$ cat config.mk
export PLATFORM = ihp-sg13g2
export DESIGN_NAME = alu_seq_unit_flat
export DESIGN_NICKNAME = d
export VERILOG_FILES = /design/src/rtl/alu_seq_pkg.sv /design/src/rtl/alu_seq_if.sv /design/src/rtl/alu_seq_mul.sv /design/src/rtl/alu_seq_unit.sv /design/src/flat_wrapper.sv
export SDC_FILE = /design/constraint.sdc
export NUM_CORES = 1
export LEC_CHECK = 0
export BUFFER_PORTS_ARGS = -buffer_cell sg13g2_buf_2
export CORE_UTILIZATION = 55
export CTS_BUF_LIST = sg13g2_buf_16
export CTS_CLUSTER_SIZE = 8
export DETAILED_ROUTE_END_ITERATION = 8
export PLACE_DENSITY = 0.87
export SLEW_MARGIN = 20
export SYNTH_ARGS = -nofsm -noshare
export SYNTH_HDL_FRONTEND = slang
export SYNTH_SLANG_ARGS = --single-unit
$ cat constraint.sdc
create_clock -name clk -period 3.2 [get_ports clk]
set_input_delay 0.96 -clock clk [delete_from_list [all_inputs] [get_ports clk]]
set_output_delay 0.96 -clock clk [all_outputs]
set_load 0.02 [all_outputs]
$ cat src/rtl/alu_seq_pkg.sv
// Shared opcode constants, FSM state type and flag bit positions
// for the sequential ALU unit.
package alu_seq_pkg;

  localparam logic [3:0] OP_ADD  = 4'h0;
  localparam logic [3:0] OP_SUB  = 4'h1;
  localparam logic [3:0] OP_LSH  = 4'h2;
  localparam logic [3:0] OP_RSH  = 4'h3;
  localparam logic [3:0] OP_XOR  = 4'h4;
  localparam logic [3:0] OP_CMP  = 4'h5;
  localparam logic [3:0] OP_AND  = 4'h6;
  localparam logic [3:0] OP_NAND = 4'h7;
  localparam logic [3:0] OP_OR   = 4'h8;
  localparam logic [3:0] OP_NOR  = 4'h9;
  localparam logic [3:0] OP_MUL  = 4'hA;

  typedef enum logic [1:0] {
    S_IDLE,
    S_BUSY,
    S_DONE
  } state_e;

  localparam int FLAG_COUT = 0;
  localparam int FLAG_ZERO = 1;
  localparam int FLAG_NEG  = 2;
  localparam int FLAG_OVF  = 3;

endpackage

$ cat src/rtl/alu_seq_if.sv
// Operand/result handshake bundle for alu_seq_unit.
// master = producer/consumer side, slave = the ALU.
interface alu_seq_if #(
  parameter int WIDTH = 8
);
  logic             in_valid;
  logic             in_ready;
  logic [WIDTH-1:0] op_a;
  logic [WIDTH-1:0] op_b;
  logic [3:0]       opcode;
  logic             cin;
  logic             out_valid;
  logic             out_ready;
  logic [WIDTH-1:0] out_data;
  logic [WIDTH-1:0] out_hi;
  logic [3:0]       flags;

  modport master (
    output in_valid, op_a, op_b, opcode, cin,
    output out_ready,
    input  in_ready, out_valid, out_data,
    input  out_hi, flags
  );

  modport slave (
    input  in_valid, op_a, op_b, opcode, cin,
    input  out_ready,
    output in_ready, out_valid, out_data,
    output out_hi, flags
  );
endinterface

$ cat src/rtl/alu_seq_mul.sv
// Iterative shift-add multiplier, one multiplier bit per cycle.
// Only instantiated when ALU_SEQ_MUL_EN is defined.
module alu_seq_mul #(
  parameter int WIDTH = 8
) (
  input  logic             clk,
  input  logic             rst,
  input  logic             start,
  input  logic [WIDTH-1:0] a,
  input  logic [WIDTH-1:0] b,
  output logic             done,
  output logic [WIDTH-1:0] p_hi,
  output logic [WIDTH-1:0] p_lo
);
  localparam int CW = $clog2(WIDTH) + 1;

  logic             busy_q, busy_d;
  logic [CW-1:0]    cnt_q, cnt_d;
  logic [WIDTH-1:0] hi_q, hi_d;
  logic [WIDTH-1:0] lo_q, lo_d;
  logic [WIDTH-1:0] mc_q, mc_d;
  logic [WIDTH:0]   sum;

  always_comb begin
    busy_d = busy_q;
    cnt_d  = cnt_q;
    hi_d   = hi_q;
    lo_d   = lo_q;
    mc_d   = mc_q;
    sum    = '0;
    done   = 1'b0;
    if (start) begin
      busy_d = 1'b1;
      cnt_d  = '0;
      hi_d   = '0;
      lo_d   = b;
      mc_d   = a;
    end else if (busy_q) begin
      // add multiplicand into the high half, then shift {c,hi,lo} right
      sum  = {1'b0, hi_q} + (lo_q[0] ? {1'b0, mc_q} : '0);
      hi_d = sum[WIDTH:1];
      lo_d = {sum[0], lo_q[WIDTH-1:1]};
      cnt_d = cnt_q + 1'b1;
      if (cnt_q == CW'(WIDTH - 1)) begin
        busy_d = 1'b0;
        done   = 1'b1;
      end
    end
  end

  assign p_hi = hi_d;
  assign p_lo = lo_d;

  always_ff @(posedge clk) begin
    if (rst) begin
      busy_q <= 1'b0;
      cnt_q  <= '0;
      hi_q   <= '0;
      lo_q   <= '0;
      mc_q   <= '0;
    end else begin
      busy_q <= busy_d;
      cnt_q  <= cnt_d;
      hi_q   <= hi_d;
      lo_q   <= lo_d;
      mc_q   <= mc_d;
    end
  end
endmodule

$ cat src/rtl/alu_seq_unit.sv
// Sequential ALU with valid/ready handshake and registered result.
// Define ALU_SEQ_MUL_EN to include the iterative multiplier (opcode A).
module alu_seq_unit
  import alu_seq_pkg::*;
#(
  parameter int WIDTH = 8
) (
  input logic       clk,
  input logic       rst,
  alu_seq_if.slave  bus
);
  state_e           state_q, state_d;
  logic [WIDTH-1:0] data_q, data_d;
  logic [WIDTH-1:0] hi_q, hi_d;
  logic [3:0]       flags_q, flags_d;

  logic [WIDTH-1:0] a, b, res;
  logic [WIDTH:0]   add_s, sub_s;
  logic             cout, ovf, accept;
  logic [3:0]       alu_flags;

  assign a = bus.op_a;
  assign b = bus.op_b;

  always_comb begin
    add_s = {1'b0, a} + {1'b0, b} + {{WIDTH{1'b0}}, bus.cin};
    sub_s = {1'b0, a} + {1'b0, ~b} + {{WIDTH{1'b0}}, bus.cin};
    res   = '0;
    cout  = 1'b0;
    ovf   = 1'b0;
    case (bus.opcode)
      OP_ADD: begin
        {cout, res} = add_s;
        ovf = (a[WIDTH-1] == b[WIDTH-1]) && (res[WIDTH-1] != a[WIDTH-1]);
      end
      OP_SUB: begin
        {cout, res} = sub_s;
        ovf = (a[WIDTH-1] != b[WIDTH-1]) && (res[WIDTH-1] != a[WIDTH-1]);
      end
      OP_LSH: begin
        res  = {a[WIDTH-2:0], bus.cin};
        cout = a[WIDTH-1];
      end
      OP_RSH: begin
        res  = {bus.cin, a[WIDTH-1:1]};
        cout = a[0];
      end
      OP_XOR:  res = a ^ b;
      OP_CMP: begin
        unique case (1'b1)
          (a == b): res = WIDTH'(1);
          (a > b):  res = WIDTH'(2);
          (a < b):  res = WIDTH'(3);
        endcase
      end
      OP_AND:  res = a & b;
      OP_NAND: res = ~(a & b);
      OP_OR:   res = a | b;
      OP_NOR:  res = ~(a | b);
      default: res = '0;
    endcase
    alu_flags            = '0;
    alu_flags[FLAG_OVF]  = ovf;
    alu_flags[FLAG_NEG]  = res[WIDTH-1];
    alu_flags[FLAG_ZERO] = (res == '0);
    alu_flags[FLAG_COUT] = cout;
  end

`ifdef ALU_SEQ_MUL_EN
  logic             mul_start, mul_done;
  logic [WIDTH-1:0] mul_hi, mul_lo;

  alu_seq_mul #(.WIDTH(WIDTH)) u_mul (
    .clk   (clk),
    .rst   (rst),
    .start (mul_start),
    .a     (a),
    .b     (b),
    .done  (mul_done),
    .p_hi  (mul_hi),
    .p_lo  (mul_lo)
  );
`endif

  assign bus.in_ready = !rst &&
    (state_q == S_IDLE || (state_q == S_DONE && bus.out_ready));
  assign accept = bus.in_valid && bus.in_ready;

  always_comb begin
    state_d = state_q;
    data_d  = data_q;
    hi_d    = hi_q;
    flags_d = flags_q;
`ifdef ALU_SEQ_MUL_EN
    mul_start = 1'b0;
`endif
    case (state_q)
      S_IDLE, S_DONE: begin
        if (state_q == S_DONE && bus.out_ready) state_d = S_IDLE;
        if (accept) begin
          state_d = S_DONE;
          data_d  = res;
          hi_d    = '0;
          flags_d = alu_flags;
`ifdef ALU_SEQ_MUL_EN
          if (bus.opcode == OP_MUL) begin
            state_d   = S_BUSY;
            mul_start = 1'b1;
          end
`endif
        end
      end
      S_BUSY: begin
`ifdef ALU_SEQ_MUL_EN
        if (mul_done) begin
          state_d = S_DONE;
          data_d  = mul_lo;
          hi_d    = mul_hi;
          flags_d = {1'b0, mul_lo[WIDTH-1], mul_lo == '0, |mul_hi};
        end
`else
        state_d = S_IDLE;
`endif
      end
      default: state_d = S_IDLE;
    endcase
  end

  always_ff @(posedge clk) begin
    if (rst) begin
      state_q <= S_IDLE;
      data_q  <= '0;
      hi_q    <= '0;
      flags_q <= '0;
    end else begin
      state_q <= state_d;
      data_q  <= data_d;
      hi_q    <= hi_d;
      flags_q <= flags_d;
    end
  end

  assign bus.out_valid = (state_q == S_DONE);
  assign bus.out_data  = data_q;
  assign bus.out_hi    = hi_q;
  assign bus.flags     = flags_q;
endmodule

$ cat src/flat_wrapper.sv
// flat-port wrapper written by rule: the top's interface ports become plain ports
module alu_seq_unit_flat import alu_seq_pkg::*;
#(
  parameter int WIDTH = 8
)
  (clk, rst, bus_in_valid, bus_op_a, bus_op_b, bus_opcode, bus_cin, bus_out_ready, bus_in_ready, bus_out_valid, bus_out_data, bus_out_hi, bus_flags);
  alu_seq_if #(.WIDTH(WIDTH)) bus_i ();
  input logic clk;
  input logic rst;
  input wire logic [$bits(bus_i.in_valid)-1:0] bus_in_valid;
  input wire logic [$bits(bus_i.op_a)-1:0] bus_op_a;
  input wire logic [$bits(bus_i.op_b)-1:0] bus_op_b;
  input wire logic [$bits(bus_i.opcode)-1:0] bus_opcode;
  input wire logic [$bits(bus_i.cin)-1:0] bus_cin;
  input wire logic [$bits(bus_i.out_ready)-1:0] bus_out_ready;
  output wire logic [$bits(bus_i.in_ready)-1:0] bus_in_ready;
  output wire logic [$bits(bus_i.out_valid)-1:0] bus_out_valid;
  output wire logic [$bits(bus_i.out_data)-1:0] bus_out_data;
  output wire logic [$bits(bus_i.out_hi)-1:0] bus_out_hi;
  output wire logic [$bits(bus_i.flags)-1:0] bus_flags;
  assign bus_i.in_valid = bus_in_valid;
  assign bus_i.op_a = bus_op_a;
  assign bus_i.op_b = bus_op_b;
  assign bus_i.opcode = bus_opcode;
  assign bus_i.cin = bus_cin;
  assign bus_i.out_ready = bus_out_ready;
  assign bus_in_ready = bus_i.in_ready;
  assign bus_out_valid = bus_i.out_valid;
  assign bus_out_data = bus_i.out_data;
  assign bus_out_hi = bus_i.out_hi;
  assign bus_flags = bus_i.flags;
  alu_seq_unit #(.WIDTH(WIDTH)) u_core (.clk(clk), .rst(rst), .bus(bus_i));
endmodule
; Word level (Yosys, flattened, before mapping)
; Index checks and enable logic that the tools add are counted.
; W data, S select, Z words.
[word_totals]
elab_cells = 50
reg_bits = 13
output_inout_bits = 22
in_bits = 25
[op_classes]
order_cmp = 2
n_mux = 6
bitwise_logic = 7
n_addsub = 4
eq_ne = 14
n_reduce_logical = 14
[op_table]
columns = cell, n
row1 = $pmux W8 S10, 1
row2 = $not A8 Y8, 3
row3 = $pmux W8 S3, 1
row4 = $add A8 B8 Y9, 2
row5 = $add A9 B1 Y9, 2
row6 = $eq A4 B3 Y1 const B, 4
row7 = $and A8 B8 Y8, 1
row8 = $eq A4 B2 Y1 const B, 2
row9 = $eq A4 B4 Y1 const B, 2
row10 = $eq A8 B8 Y1, 1
row11 = $gt A8 B8 Y1, 1
row12 = $logic_not A8 Y1, 1
row13 = $lt A8 B8 Y1, 1
row14 = $or A8 B8 Y8, 1
row15 = $xor A8 B8 Y8, 1
row16 = $logic_and A1 B1 Y1, 5
row17 = $eq A4 B1 Y1 const B, 1
row18 = $logic_not A4 Y1, 1
row19 = $mux W2, 2
row20 = $pmux W1 S4, 1
row21 = $reduce_or A2 Y1, 2
row22 = $ne A1 B1 Y1, 3
row23 = $logic_not A2 Y1, 1
row24 = $pmux W1 S2, 1
row25 = other kinds (6), 6

; Depth between registers and ports, before layout
; Gate-level depths: netlist of the first run.
[logic_depth]
depth_word = 6
mapped_depth = 11
mapped_depth_nobuf = 9

; Least setup slack after synthesis of the first run
; OpenSTA, ideal clock, no wires.
[synth_timing]
path_kind = input port to flip-flop
from = input bus_op_a[5]
to = register u_core.flags_q[1], in the netlist u_core.bus.flags[1]
n_path_buf = 1
setup_time_ns = 0.129
setup_slack_ns = 0.780
stages = 10
arrival_time_ns = 2.291
t_required_ns = 3.071
cell_sequence = buf_1 xor2_1 or4_1 nor3_2 o21ai_1 a221oi_1 and4_1 and4_1 nand4_1 o21ai_1
[synth_via]
elab_chain_len = 4
elab_cells_between_ends = 15
cone_classes = 4 x add/sub / 2 x order compare / 1 x eq/ne / 2 x mux / 5 x bitwise / 1 x reduce/logical
[synth_lines]
columns = item, line
row1 = "start, declared", flat_wrapper.sv:11  ; input wire logic [$bits(bus_i.op_a)-1:0] bus_op_a;
row2 = "$add A8 B8 Y9, or another cell as far along", alu_seq_unit.sv:27  ; sub_s = {1'b0, a} + {1'b0, ~b} + {{WIDTH{1'b0}}, bus.cin};
row3 = "$add A9 B1 Y9, or another cell as far along", alu_seq_unit.sv:27
row4 = $pmux W8 S10 *, alu_seq_unit.sv:31  ; case (bus.opcode)
row5 = $logic_not A8 Y1 *, alu_seq_unit.sv:65  ; alu_flags[FLAG_ZERO] = (res == '0);
row6 = "end signal, assigned", alu_seq_unit.sv:139  ; flags_q <= flags_d;
row7 = "end, declared", alu_seq_unit.sv:15  ; logic [3:0] flags_q, flags_d;
; Every way passes the cells marked *; elsewhere a longest branch is shown, timed or not. The select of a mux whose other input is x is not followed.
; A chain may end at the register's enable or synchronous reset.

; Worst setup path in the final report of the first run
[layout_timing]
from = input bus_op_b[0]
to = register u_core.data_q[5], in the netlist u_core.bus.out_data[5]
[layout_via]
elab_chain_len = 4
elab_cells_between_ends = 6
cone_classes = 4 x add/sub / 1 x mux / 1 x bitwise
[layout_lines]
columns = item, line
row1 = "start, declared", flat_wrapper.sv:12  ; input wire logic [$bits(bus_i.op_b)-1:0] bus_op_b;
row2 = $not A8 Y8, alu_seq_unit.sv:27
row3 = $add A8 B8 Y9, alu_seq_unit.sv:27
row4 = $add A9 B1 Y9, alu_seq_unit.sv:27
row5 = $pmux W8 S10 *, alu_seq_unit.sv:31
row6 = "end signal, assigned", alu_seq_unit.sv:137  ; data_q <= data_d;
row7 = "end, declared", alu_seq_unit.sv:13  ; logic [WIDTH-1:0] data_q, data_d;
; Every way passes the cells marked *; elsewhere a longest branch is shown, timed or not.

==> results of run 1 <==
==> routing by layer <==
metal | vias up | share of wire | routed length (um) | global-route usage
Metal5 | - | 0.0025 | 26 | 0
Metal4 | 2 | 0.082 | 848 | 0.00274
Metal3 | 158 | 0.46 | 4700 | 0.139
Metal2 | 1305 | 0.46 | 4730 | 0.235
Metal1 | 1446 | - | - | -
==> path summary, 6_finish.rpt <==
check	slack, ps	startpoint	to
worst min register to register	280	u_core.bus.out_data[6]$_SDFFE_PP0P_	u_core.bus.out_data[6]$_SDFFE_PP0P_
worst max register to register	1800	u_core.state_q[1]$_SDFFE_PP0P_	u_core.bus.flags[1]$_SDFFE_PP0P_
worst max-delay path	520	bus_op_b[0]	u_core.bus.out_data[5]$_SDFFE_PP0P_
worst min-delay path	280	u_core.bus.out_data[6]$_SDFFE_PP0P_	u_core.bus.out_data[6]$_SDFFE_PP0P_
==> logic make-up after synthesis <==
group / Yosys count / share of synthesized area
AO/OA/AOI/OAI: 102 / 0.236
multiplexers: 7 / 0.0329
AND/OR/NAND/NOR: 189 / 0.377
buffers and inverters: 64 / 0.148
flip-flops: 12 / 0.132
XOR/XNOR: 22 / 0.0716
other: 2 / 0.00325
==> sequential cells by signal, indices dropped and copies added, names as in the netlist <==
signal               count
u_core.bus.out_data      7
u_core.bus.flags         4
u_core.state_q           1
==> critical path, stage by stage <==
cell and delay, ps:
sg13g2_buf_2 60, sg13g2_buf_1 160, sg13g2_a21o_1 130, sg13g2_nand3_1 120
sg13g2_a221oi_1 320, sg13g2_a21oi_2 170, sg13g2_o21ai_1 210, sg13g2_xnor2_1 120
sg13g2_a22oi_1 110, sg13g2_nand4_1 180, sg13g2_mux2_1 150
==> final cells by class <==
type,instances,share of cell area
Timing Repair Buffer,70,0.123
Sequential cell,12,0.124
Multi-Input combinational cell,320,0.677
Tie cell,20,0.0307
Clock buffer,3,0.0288
Inverter,14,0.0161
==> power breakdown <==
part,total [mW],switching [mW],internal [mW]
clock network,0.178,0.0414,0.136
registers,0.222,0.00356,0.218
logic,0.215,0.133,0.0827
total,0.615,0.178,0.437
==> layout by cell type, fill, tap and decap left out, drive strengths merged, types with 7 or more instances in the layout <==
| master | n |
|---|---|
| a221oi | 14 |
| nand2 | 36 |
| a21o | 7 |
| tielo | 8 |
| a22oi | 11 |
| and2 | 15 |
| xor2 | 9 |
| a21oi | 29 |
| tiehi | 12 |
| or2 | 8 |
| inv | 14 |
| nor2b | 11 |
| nand3 | 27 |
| buf | 73 |
| nor2 | 35 |
| xnor2 | 13 |
| nand2b | 15 |
| nor3 | 19 |
| dfrbpq | 12 |
| o21ai | 41 |
==> per-stage QoR <==
| step | hold WS, ps | std cells |
|---|---|---|
| floorplan | 326 | 416 |
| global placement | 279 | 436 |
| detailed placement | 280 | 436 |
| CTS | 287 | 439 |
| global route | 310 | 439 |
| finish | 285 | 439 |
==> results.md, run 1 <==
- The first detailed-routing pass took 5 iterations.
- TritonCTS built the clock tree.
- The final critical-path share of the clock period is 0.838.
- The horizontal die dimension is approximately 130 um.
- The clock reaches the later pin of the worst-skew pair after around 120 ps.
- The number of antenna violations at the first check in global routing is 0.
- Static timing analysis puts the maximum clock frequency at 373 MHz.
- The floorplan step defined a core boundary enclosing between 7000 and 8000 um2.
- At the end of the flow, the number of nets in the layout was 466.
- The die is between 100 and 150 um tall.
- Ranked by instance count, the synthesized netlist is headed by sg13g2_o21ai_1, sg13g2_nand2_1, sg13g2_nor2_1.
- The total of warnings raised by yosys is 1.
- In this run, distinct cell masters in the synthesized netlist total 37.
- The register area share after synthesis is 0.132.
- The initial cell density of the core is 0.572.
- The share of synthesized area in the top cell type comes to 0.132.
- The min-delay analysis places its worst path in the category reg -> reg.
- The most used flip-flop cell after synthesis is sg13g2_dfrbpq_1.
- In this run the count of I/O pins placed on the die edge is between 40 and 50.
- IR analysis of the VDD net gives a maximum drop of around 0.0020 V.
- The HPWL after detailed placement is 8610 um.
- The site row count is 23.
- On the final layout, the worst clock skew is 0.534 ps.
- The worst setup path is captured at a register.
- Once placement finished, the instance area stood at 4590 um2.
- The routed design has about 10,000 um of wire.
- The antenna cell count is 0.
- Headroom to the max-slew limit came out at 0.872.
- Across every metal layer, demand over resource in global routing totals 0.0912.
- The remaining global-route overflow is 0.
- Fill cells in the final layout number between 400 and 500.
- The kind of start point of the critical path is an input pin.
- The routability-driven placement congestion ratio is about 0.60.
- The post-layout utilization of the core is 0.605.
- The count of endpoints failing hold in the final timing report is 0.
- The root buffer selected by CTS is sg13g2_buf_16.
- The area of the mapped netlist is 4460 um2.
- After clock tree synthesis, the clock-pin slew on the worst setup and hold paths is 20 ps.
- After clock tree synthesis, the repair step resized 0 gates.
- The number of clock sinks seen by CTS is 12.
- The final worst-path setup slack is around 520 ps.
- Max-cap violations in this run came to 0.
- Of the cells placed in the final design, the portion with a size suffix greater than 1 is 0.105.
- The number of buffers inserted by port buffering is 38.
- The pre-CTS setup slack is about 450 ps.
- The hold buffer count at CTS is 0.
- The number of tap instances is 0.
- In this run, synthesis produced a sequential element count of 12.
- The combined flip-flop and latch cell area is between 500 and 600 um2.
- Setup repair after global routing left no endpoint under its margin.
- The run finished with clean final reports.
- In the routed layout, each cell is associated on average with a via count of 6.63.
- The area added between synthesis and finish is 5.86%.
- The total setup violations reported at the end of the flow is 0.
- The cell type with the highest aggregate area in the netlist is sg13g2_dfrbpq_1.
- The worst path in the final design needs a cycle of about 2700 ps, including I/O delays and setup.
- The first global-routing pass estimated 16,700 um of wire.
- The finished cells cover approximately 4700 um2.
- The number of nets still failing antenna checks after routing is 0.
- In this run the deepest clock path goes through 2 buffers.
- The max-fanout violation count is 0.
- The number of vias in the routed layout is 2,911.
- The slew of the pin with the lowest slew margin is roughly 320 ps.
- The CTS buffer count is 3.
- The final sum of negative setup slack is 0 ps.
- In the post-synthesis netlist, the cell with the most instances is sg13g2_o21ai_1.
- CTS built an H-tree with a depth of 1.
- The number of global-route vias before repair is ~2,700.
- The setup path with the least slack is of type in -> reg.
- Ranked by total cell area, the synthesized netlist is headed by sg13g2_dfrbpq_1, sg13g2_o21ai_1, sg13g2_nand2_1, sg13g2_nor2_1, sg13g2_a21oi_1.
- For the worst flop-to-flop path, the logic depth is 9.
- In this run the worst path has a maximum fanout of 8.
- The depth of the worst hold-timing path is 2.
- For this design the ratio of total power to cell area is between 100 and 150 nW/um2.
- At the worst endpoint, the required time is between 3000 and 4000 ps.
- The die outline area is approximately 16,000 um2.
- The number of pins with negative max-slew slack in the final report was 0.
- The multi-input combinational cell area is 3200 um2.
- The pin count of the biggest net entering global routing is 9.
- Power comes to 0.615 mW.
- Data on the critical path arrives at its endpoint at 2680 ps.
- In this run the static leakage power is ~210 nW.
- The detail-routed net length per standard cell is between 20 and 25 um.
- The first routing iteration left approximately 210 violations.
- The number of setup buffers added after CTS is 0.
- Synthesis produced a netlist whose cell count is 398.
- The mean post-synth cell area is around 11 um2.
- The total DRC errors in the routed layout is 0.
Power figures use the tool's default switching activity.
==> run 2, diff against run 1 <==
ABC_AREA = 1   (was default)
CORE_UTILIZATION = 51   (was 55)
PLACE_DENSITY = 0.88   (was 0.87)
clock period = 2.41 ns   (was 3.2 ns; I/O delays follow)
==> run 2 against run 1 <==
Clock power rose by 32%. Critical path depth rose by 11. Non-clock buffer count fell by 25. Hold slack improved by 23 ps. Critical path type unchanged. Combinational power fell by 6%. Critical endpoint is now u_core.bus.flags[1]$_SDFFE_PP0P_. Total power rose by 19%. Wire length fell by 29%. Highest routed layer is now Metal4. Die area fell by 18%. Largest power group unchanged. Global-route usage fell by 0.83 points. Synthesized cell count fell by 24%.
==> results.md, run 2 <==
- The run finished with clean final reports.
- The HPWL after detailed placement is 6050 um (-30%).
- The cell count after placement is 355 (-19%).
- The most used flip-flop cell after synthesis is sg13g2_dfrbpq_1.
- The aggregate global-route resource usage is 0.0829 (-0.00829).
- The data required time at the worst endpoint came to 2410 ps (-790 ps).
- The type of element capturing the critical path is a register.
- The die span in y was 113 um (-9.3%).
- The ratio of cells with drive above 1 in the final layout is 0.274 (+0.169).
- The final non-filler cell total is 358 (-18%).
- The min-delay analysis places its worst path in the category reg -> reg.
- The Metal3 layer usage reported by global route is 0.120 (-0.0193).
- The number of global-route vias before repair came to 2,093 (-24%).
- The site row count came to 20 (-13%).
- The count of cell types in the netlist is 28 (-24%).
- The number of tap instances is 0 (unchanged).
- Of the available clock period, the critical path in the final layout requires 0.919.
- The combined flip-flop and latch cell area was 588 um2 (unchanged).
- The total net switching power is 0.189 mW (+6.7%).
- The first-iteration detailed-routing DRC count came to 244 (+15%).
- The slowest stage of the critical path is the sg13g2_nand3_1 cell.
- Compared with the post-synthesis result, the final layout area differs by 18.5%.
- The horizontal die dimension is 113 um (-9.3%).
- The commonest cells after synthesis are sg13g2_nand2_1, sg13g2_inv_1, sg13g2_nand2_2.
- The total power of the final layout was 0.732 mW (+19%).
- The net count reported at finish is 385 (-17%).
- In the post-synthesis netlist, the cell with the most instances is sg13g2_nand2_1.
- The first-pass GRT wire length is 12,400 um (-26%).
- The switching fraction of total power is 0.259 (-0.0301).
- The maximum root-to-sink buffer count came to 2 (unchanged).
- The tightest slew margin relative to the limit is 0.874 (+0.00184).
- TritonCTS built the clock tree.
- The number of pins with negative max-slew slack in the final report came to 0 (unchanged).
- STA classifies the critical path startpoint as an input pin.
- The detail-routed net length per standard cell was 20.4 um (-13%).
- The total routed wirelength is 7310 um (-29%).
- The multi-input combinational cell area was 2210 um2 (-31%).
- The power share of the clock group came to 0.321 (+0.032).
- The area of the mapped netlist is 3140 um2 (-30%).
- The number of flip-flops in the largest register is 7 (unchanged).
- The quantity of gates resized following cts is 0 (unchanged).
- The number of vias in the routed layout is 2,125 (-27%).
- In the layout the commonest cells are sg13g2_nand2_1, sg13g2_buf_2, sg13g2_inv_1.
- The final instance area is 3720 um2 (-21%).
- The number of nets still failing antenna checks after routing is 0 (unchanged).
- The post-layout utilization of the core is 0.634 (+0.0284).
- The area share of the largest cell type after synthesis came to 0.187 (+0.0553).
- The worst hold-check slack is 308 ps (+23.1 ps).
- The Metal2 capacity usage during global routing is 0.221 (-0.0140).
- The slew of the pin with the lowest slew margin was 316 ps (-4.62 ps).
- The maximum clock skew at final layout came to 1.01 ps (+0.475 ps).
- The time the worst path needs with I/O delays and setup is between 2000 and 2500 ps.
- The Metal4 track demand over resource in global routing is 0.00301 (+0.000272).
- The highest clock rate is between 400 and 500 MHz.
- The remaining global-route overflow is 0 (unchanged).
- The number of inserted filler cells in the final layout is 360 (-25%).
- The total I/O pin count came to 47 (unchanged).
- The pin count of the biggest net entering global routing is 9 (unchanged).
- The critical path in this run is classified as in -> reg.
- The CTS buffer count is 3 (unchanged).
- The root buffer cell chosen for the clock tree is sg13g2_buf_16.
- The initial cell density of the core was 0.535 (-0.0372).
- The total setup violations reported at the end of the flow is 0 (unchanged).
- The routability-driven placement congestion ratio came to 0.489 (-18%).
- The total DRC errors in the routed layout is 0 (unchanged).
- The library cell used most frequently in the layout, excluding fill and tap cells, is sg13g2_nand2_1.
- The maximum fanout along the worst path is 4 (-4).
- The clock edge transition at the registers on the reported setup and hold paths is 20 ps (about the same).
- The total of warnings raised by yosys is 1 (unchanged).
- The number of clock sinks seen by CTS is 12 (unchanged).
- Ranked by total cell area, the synthesized netlist is headed by sg13g2_dfrbpq_1, sg13g2_nand2_1, sg13g2_nand2_2, sg13g2_nand3_1, sg13g2_nor2_1.
- The sequential cell fraction of total power is 0.402 (+0.042).
- The pre-CTS setup slack is 142 ps (-311 ps).
- The placeable core region is 5880 um2 (-25%).
- The top cell family by delay on the critical path is simple AND/OR/NAND/NOR gates.
- The first-pass detailed-route iteration total is 4 (-1).
- The number of setup buffers added after CTS is 0 (unchanged).
- The number of instances in the synthesized netlist came to 303 (-24%).
- The count of endpoints failing hold in the final timing report was 0 (unchanged).
- The largest incremental delay on the critical path is 170 ps (-150 ps).
- The hold buffer count at CTS is 0 (unchanged).
- The register area share after synthesis is 0.187 (+0.0553).
- The instance area at placement is 3590 um2 (-22%).
- The mean post-synth cell area was 10.4 um2 (-7.5%).
- Setup repair after global routing left no endpoint under its margin.
- The number of buffers inserted by port buffering is 38 (unchanged).
- The die outline area is 12,900 um2 (-18%).
- The number of max-cap violations was 0 (unchanged).
- The power per standard cell area is 197 nW/um2 (+51%).
- The critical path data arrival time is 2210 ps (-470 ps).
- The via density per instance came to 5.94 (-10%).
- The clock latency of the later-clocked register in the worst-skew pair came to 120 ps (about the same).
- The library cell appearing most often on the critical path is sg13g2_nand2_2.
- The leakage power of the design is 150 nW (-28%).
- The synthesis-stage register bit count is 12 (unchanged).
- The H-tree level count is 1 (unchanged).
- The internal power was 0.543 mW (+24%).
- The number of buffers and inverters on the critical path is 2 (unchanged).
- The most used routing layer is Metal2.
- The final worst-path setup slack came to 196 ps (-322 ps).
- The antenna cell count is 0 (unchanged).
- The synthesized design spends more area on one cell type than any other, namely sg13g2_dfrbpq_1.
- The share of power burned in combinational logic came to 0.277 (-0.073).
- Walking the worst path, the cells encountered are buf_2 > inv_4 > nand2_2 > nand2_2 > nand2_1 > nand2_1 > nand2_2 > nand2_1 > nand2_2 > nand2_1 > nand2_2 > nand2_2 > nand2_1 > nand2_2 > nand2_2 > nand2_1 > nand2_2 > nand3_1 > nand3_1 > nor2b_2 > nand2_2 > a21oi_2.
- The number of antenna violations at the first check in global routing is 0 (unchanged).
- The final sum of negative setup slack is 0 ps (unchanged).
- The maximum vdd ir drop is 0.000851 V (-58%).
- The max-fanout violation count is 0 (unchanged).
-- run 2: metal layers --
metal | routed length (um) | part of all wire | vias to the layer above
Metal2 | 3920 | 0.54 | 951
Metal3 | 2980 | 0.41 | 87
Metal4 | 407 | 0.056 | 0
Metal1 | - | - | 1087
Metal5 | 0 | 0 | -
-- run 2: layout make-up --
| type | count | share of cell area |
|---|---|---|
| Clock buffer | 3 | 0.0365 |
| Inverter | 41 | 0.0682 |
| Multi-Input combinational cell | 237 | 0.592 |
| Sequential cell | 12 | 0.158 |
| Tie cell | 20 | 0.0390 |
| Timing Repair Buffer | 45 | 0.106 |
-- run 2: worst register-to-register path, stage delays in order (launching register included) --
cell             delay (ps)
sg13g2_dfrbpq_1         190
sg13g2_a21oi_2           90
sg13g2_nand2_2          110
sg13g2_inv_2             60
sg13g2_o21ai_1           50
sg13g2_nor3_1           110
sg13g2_nand4_1          160
sg13g2_a21oi_2          110
sg13g2_nand2_2           70
sg13g2_nor2_2            50
sg13g2_nand2_1           50
sg13g2_nor2_1            60
sg13g2_nor2b_2          110
sg13g2_nor2b_2          120
sg13g2_nand2_2           80
sg13g2_a21oi_2           60
-- run 2: kinds of logic (layout without fill, tap and decap cells) --
| kind of cell | count (synthesis) | in the layout | share of synthesized area |
|---|---|---|---|
| buf+inv | 52 | 89 | 0.106 |
| simple gates | 184 | 184 | 0.524 |
| xor+xnor | 4 | 4 | 0.0185 |
| other cells | 2 | 20 | 0.00462 |
| flops | 12 | 12 | 0.187 |
| compound gates | 49 | 49 | 0.159 |
-- run 2: power by group through the flow --
stage / clock (mW) / sequential, mW / combinational, mW
after detailed placement: 0 / 0.296 / 0.198
after global placement: 0 / 0.296 / 0.194
after global routing: 0.247 / 0.296 / 0.226
after floorplan: 0 / 0.304 / 0.129
final: 0.235 / 0.295 / 0.203
after CTS: 0.238 / 0.295 / 0.200
-- run 2: final timing paths --
kind,start,end,slack (ps),depth (start not counted)
worst max register to register,u_core.state_q[1]$_SDFFE_PP0P_,u_core.bus.flags[1]$_SDFFE_PP0P_,820,15
worst min register to register,u_core.bus.out_data[0]$_SDFFE_PP0P_,u_core.bus.out_data[0]$_SDFFE_PP0P_,310,2
worst max-delay path,bus_op_a[0],u_core.bus.flags[1]$_SDFFE_PP0P_,200,22
worst min-delay path,u_core.bus.out_data[0]$_SDFFE_PP0P_,u_core.bus.out_data[0]$_SDFFE_PP0P_,310,2
==> run 3, diff against run 2 <==
CORE_MARGIN = 20   (was default)
CTS_CLUSTER_DIAMETER = 120   (was default)
==> run 3 against run 2 <==
Total power is 0.88% higher. Via count grew 1.4%. Clock-buffer cell count is the same. Combinational power about the same. Wire length increased by 3.0%. Die area grew 9.0%. Largest cell class unchanged. Register-to-register slack improved by 30 ps. Critical path type unchanged.
==> results.md, run 3 (same netlist as run 2, synthesis figures left out) <==
- The HPWL after detailed placement was 6340 um (+4.8%).
- The power share of the clock group is 0.326 (+0.005).
- The total I/O pin count was 47 (unchanged).
- The die outline area is 14,000 um2 (+9.0%).
- The maximum fanout along the worst path is 4 (unchanged).
- The tightest slew margin relative to the limit is 0.886 (+0.0123).
- The maximum clock skew at final layout is 0.378 ps (-0.632 ps).
- The ratio of cells with drive above 1 in the final layout came to 0.274 (unchanged).
- The die span in y is 118 um (+4.4%).
- The initial cell density of the core is 0.531 (-0.00328).
- The routability-driven placement congestion ratio was 0.520 (+6.3%).
- The area added between synthesis and finish is 18.5% (unchanged).
- The first-iteration detailed-routing DRC count is 142 (-42%).
- The highest clock rate was 459 MHz (+1.7%).
- The number of clock sinks seen by CTS is 12 (unchanged).
- The first-pass GRT wire length is 12,300 um (-0.64%).
- The number of max-cap violations is 0 (unchanged).
- The critical path data arrival time was 2180 ps (-30 ps).
- The total net switching power is 0.196 mW (+3.5%).
- The detail-routed net length per standard cell is 21.0 um (+3.0%).
- The total setup violations reported at the end of the flow came to 0 (unchanged).
- The H-tree level count is 1 (unchanged).
- The via density per instance is 6.02 (+1.4%).
- The maximum root-to-sink buffer count is 2 (unchanged).
- The number of antenna violations at the first check in global routing is 0 (unchanged).
- The library cell used most frequently in the layout, excluding fill and tap cells, is sg13g2_nand2_1.
- The leakage power of the design came to 150 nW (+0.27%).
- The number of buffers inserted by port buffering is 38 (unchanged).
- The switching fraction of total power was 0.265 (+0.00660).
- STA classifies the critical path startpoint as an input pin.
- The first-pass detailed-route iteration total is 4 (unchanged).
- The pin count of the biggest net entering global routing is 9 (unchanged).
- The hold buffer count at CTS is 0 (unchanged).
- The quantity of gates resized following cts is 0 (unchanged).
- The number of vias in the routed layout is 2,154 (+1.4%).
- The maximum vdd ir drop was 0.00331 V (+290%).
- The site row count is 20 (unchanged).
- The internal power is 0.542 mW (about the same).
- The share of power burned in combinational logic is 0.275 (-0.002).
- The total DRC errors in the routed layout came to 0 (unchanged).
- The clock edge transition at the registers on the reported setup and hold paths was 20 ps (about the same).
- The count of endpoints failing hold in the final timing report is 0 (unchanged).
- The instance area at placement was 3590 um2 (unchanged).
- The worst setup path is of the in -> reg kind.
- The antenna cell count was 0 (unchanged).
- The power per standard cell area was 198 nW/um2 (+0.88%).
- The slew of the pin with the lowest slew margin was 285 ps (-30.8 ps).
- The max-fanout violation count is 0 (unchanged).
- The placeable core region is 5910 um2 (+0.62%).
- TritonCTS built the clock tree.
- The sequential cell fraction of total power was 0.399 (-0.003).
- The number of inserted filler cells in the final layout is 366 (+1.7%).
- The final critical-path share of the clock period is 0.903 (-0.0156).
- The data required time at the worst endpoint is 2410 ps (about the same).
- Setup repair after global routing left no endpoint under its margin.
- The number of nets still failing antenna checks after routing is 0 (unchanged).
- The remaining global-route overflow is 0 (unchanged).
- The horizontal die dimension is 118 um (+4.4%).
- The CTS buffer count is 3 (unchanged).
- The number of tap instances came to 0 (unchanged).
- The type of element capturing the critical path is a register.
- The min-delay analysis places its worst path in the category reg -> reg.
- The root buffer selected by CTS is sg13g2_buf_16.
- The final instance area is 3720 um2 (unchanged).
- The multi-input combinational cell area is 2210 um2 (unchanged).
- The final sum of negative setup slack is 0 ps (unchanged).
- The number of global-route vias before repair is 2,063 (-1.4%).
- The number of pins with negative max-slew slack in the final report was 0 (unchanged).
- The library cells used most frequently in the layout, excluding fill and tap cells, are sg13g2_nand2_1, sg13g2_buf_2, sg13g2_inv_1.
- The number of setup buffers added after CTS is 0 (unchanged).
- The aggregate global-route resource usage is 0.0754 (-0.00751).
- The time the worst path needs with I/O delays and setup is 2180 ps (-37.6 ps).
- The total routed wirelength is 7530 um (+3.0%).
- The combined flip-flop and latch cell area is 588 um2 (unchanged).
- The number of flip-flops in the largest register is 7 (unchanged).
- The net count reported at finish is 385 (unchanged).
- The worst hold-check slack is 296 ps (-12.2 ps).
- The clock latency of the later-clocked register in the worst-skew pair was 120 ps (about the same).
- The run finished with clean final reports.
[run 3: worst paths after layout]
path / start / to / slack [ps] / cells past startpoint
setup / recovery: bus_op_a[0] / u_core.bus.flags[1]$_SDFFE_PP0P_ / 230 / 22
setup reg to reg: u_core.state_q[1]$_SDFFE_PP0P_ / u_core.bus.flags[1]$_SDFFE_PP0P_ / 850 / 15
hold reg to reg: u_core.bus.out_data[4]$_SDFFE_PP0P_ / u_core.bus.out_data[4]$_SDFFE_PP0P_ / 300 / 2
hold / removal: u_core.bus.out_data[4]$_SDFFE_PP0P_ / u_core.bus.out_data[4]$_SDFFE_PP0P_ / 300 / 2
[run 3: metal layers]
metal	track usage	share of wire	wire, um
Metal3	0.109	0.43	3200
Metal2	0.203	0.49	3710
Metal5	0	0	0
Metal4	0.00240	0.081	612
[run 3: power groups by stage]
stage	combinational (mW)	sequential, mW	clock (mW)
floorplan	0.129	0.304	0
global placement	0.194	0.296	0
detailed placement	0.200	0.296	0
CTS	0.200	0.295	0.244
global route	0.225	0.295	0.252
finish	0.203	0.295	0.241
[run 3: layout make-up]
type | instances | share of cell area
Clock buffer | 3 | 0.0365
Inverter | 41 | 0.0682
Multi-Input combinational cell | 237 | 0.592
Sequential cell | 12 | 0.158
Tie cell | 20 | 0.0390
Timing Repair Buffer | 45 | 0.106
[run 3: worst max-delay path, stage by stage]
cell and delay [ps]:
sg13g2_buf_2 90, sg13g2_inv_4 50, sg13g2_nand2_2 70, sg13g2_nand2_2 50, sg13g2_nand2_1 80, sg13g2_nand2_1 60, sg13g2_nand2_2 60, sg13g2_nand2_1 50
sg13g2_nand2_2 70, sg13g2_nand2_1 50, sg13g2_nand2_2 60, sg13g2_nand2_2 50, sg13g2_nand2_1 60, sg13g2_nand2_2 50, sg13g2_nand2_2 60, sg13g2_nand2_1 50
sg13g2_nand2_2 80, sg13g2_nand3_1 60, sg13g2_nand3_1 150, sg13g2_nor2b_2 80, sg13g2_nand2_2 70, sg13g2_a21oi_2 50
[run 3: metrics by stage]
step	utilization	total power [mW]	setup WS [ps]	std cells
floorplan	-	0.433	395	321
global placement	0.607	0.490	180	355
detailed placement	0.607	0.496	142	355
CTS	0.630	0.739	262	358
global route	0.630	0.772	77.0	358
finish	0.630	0.739	233	358
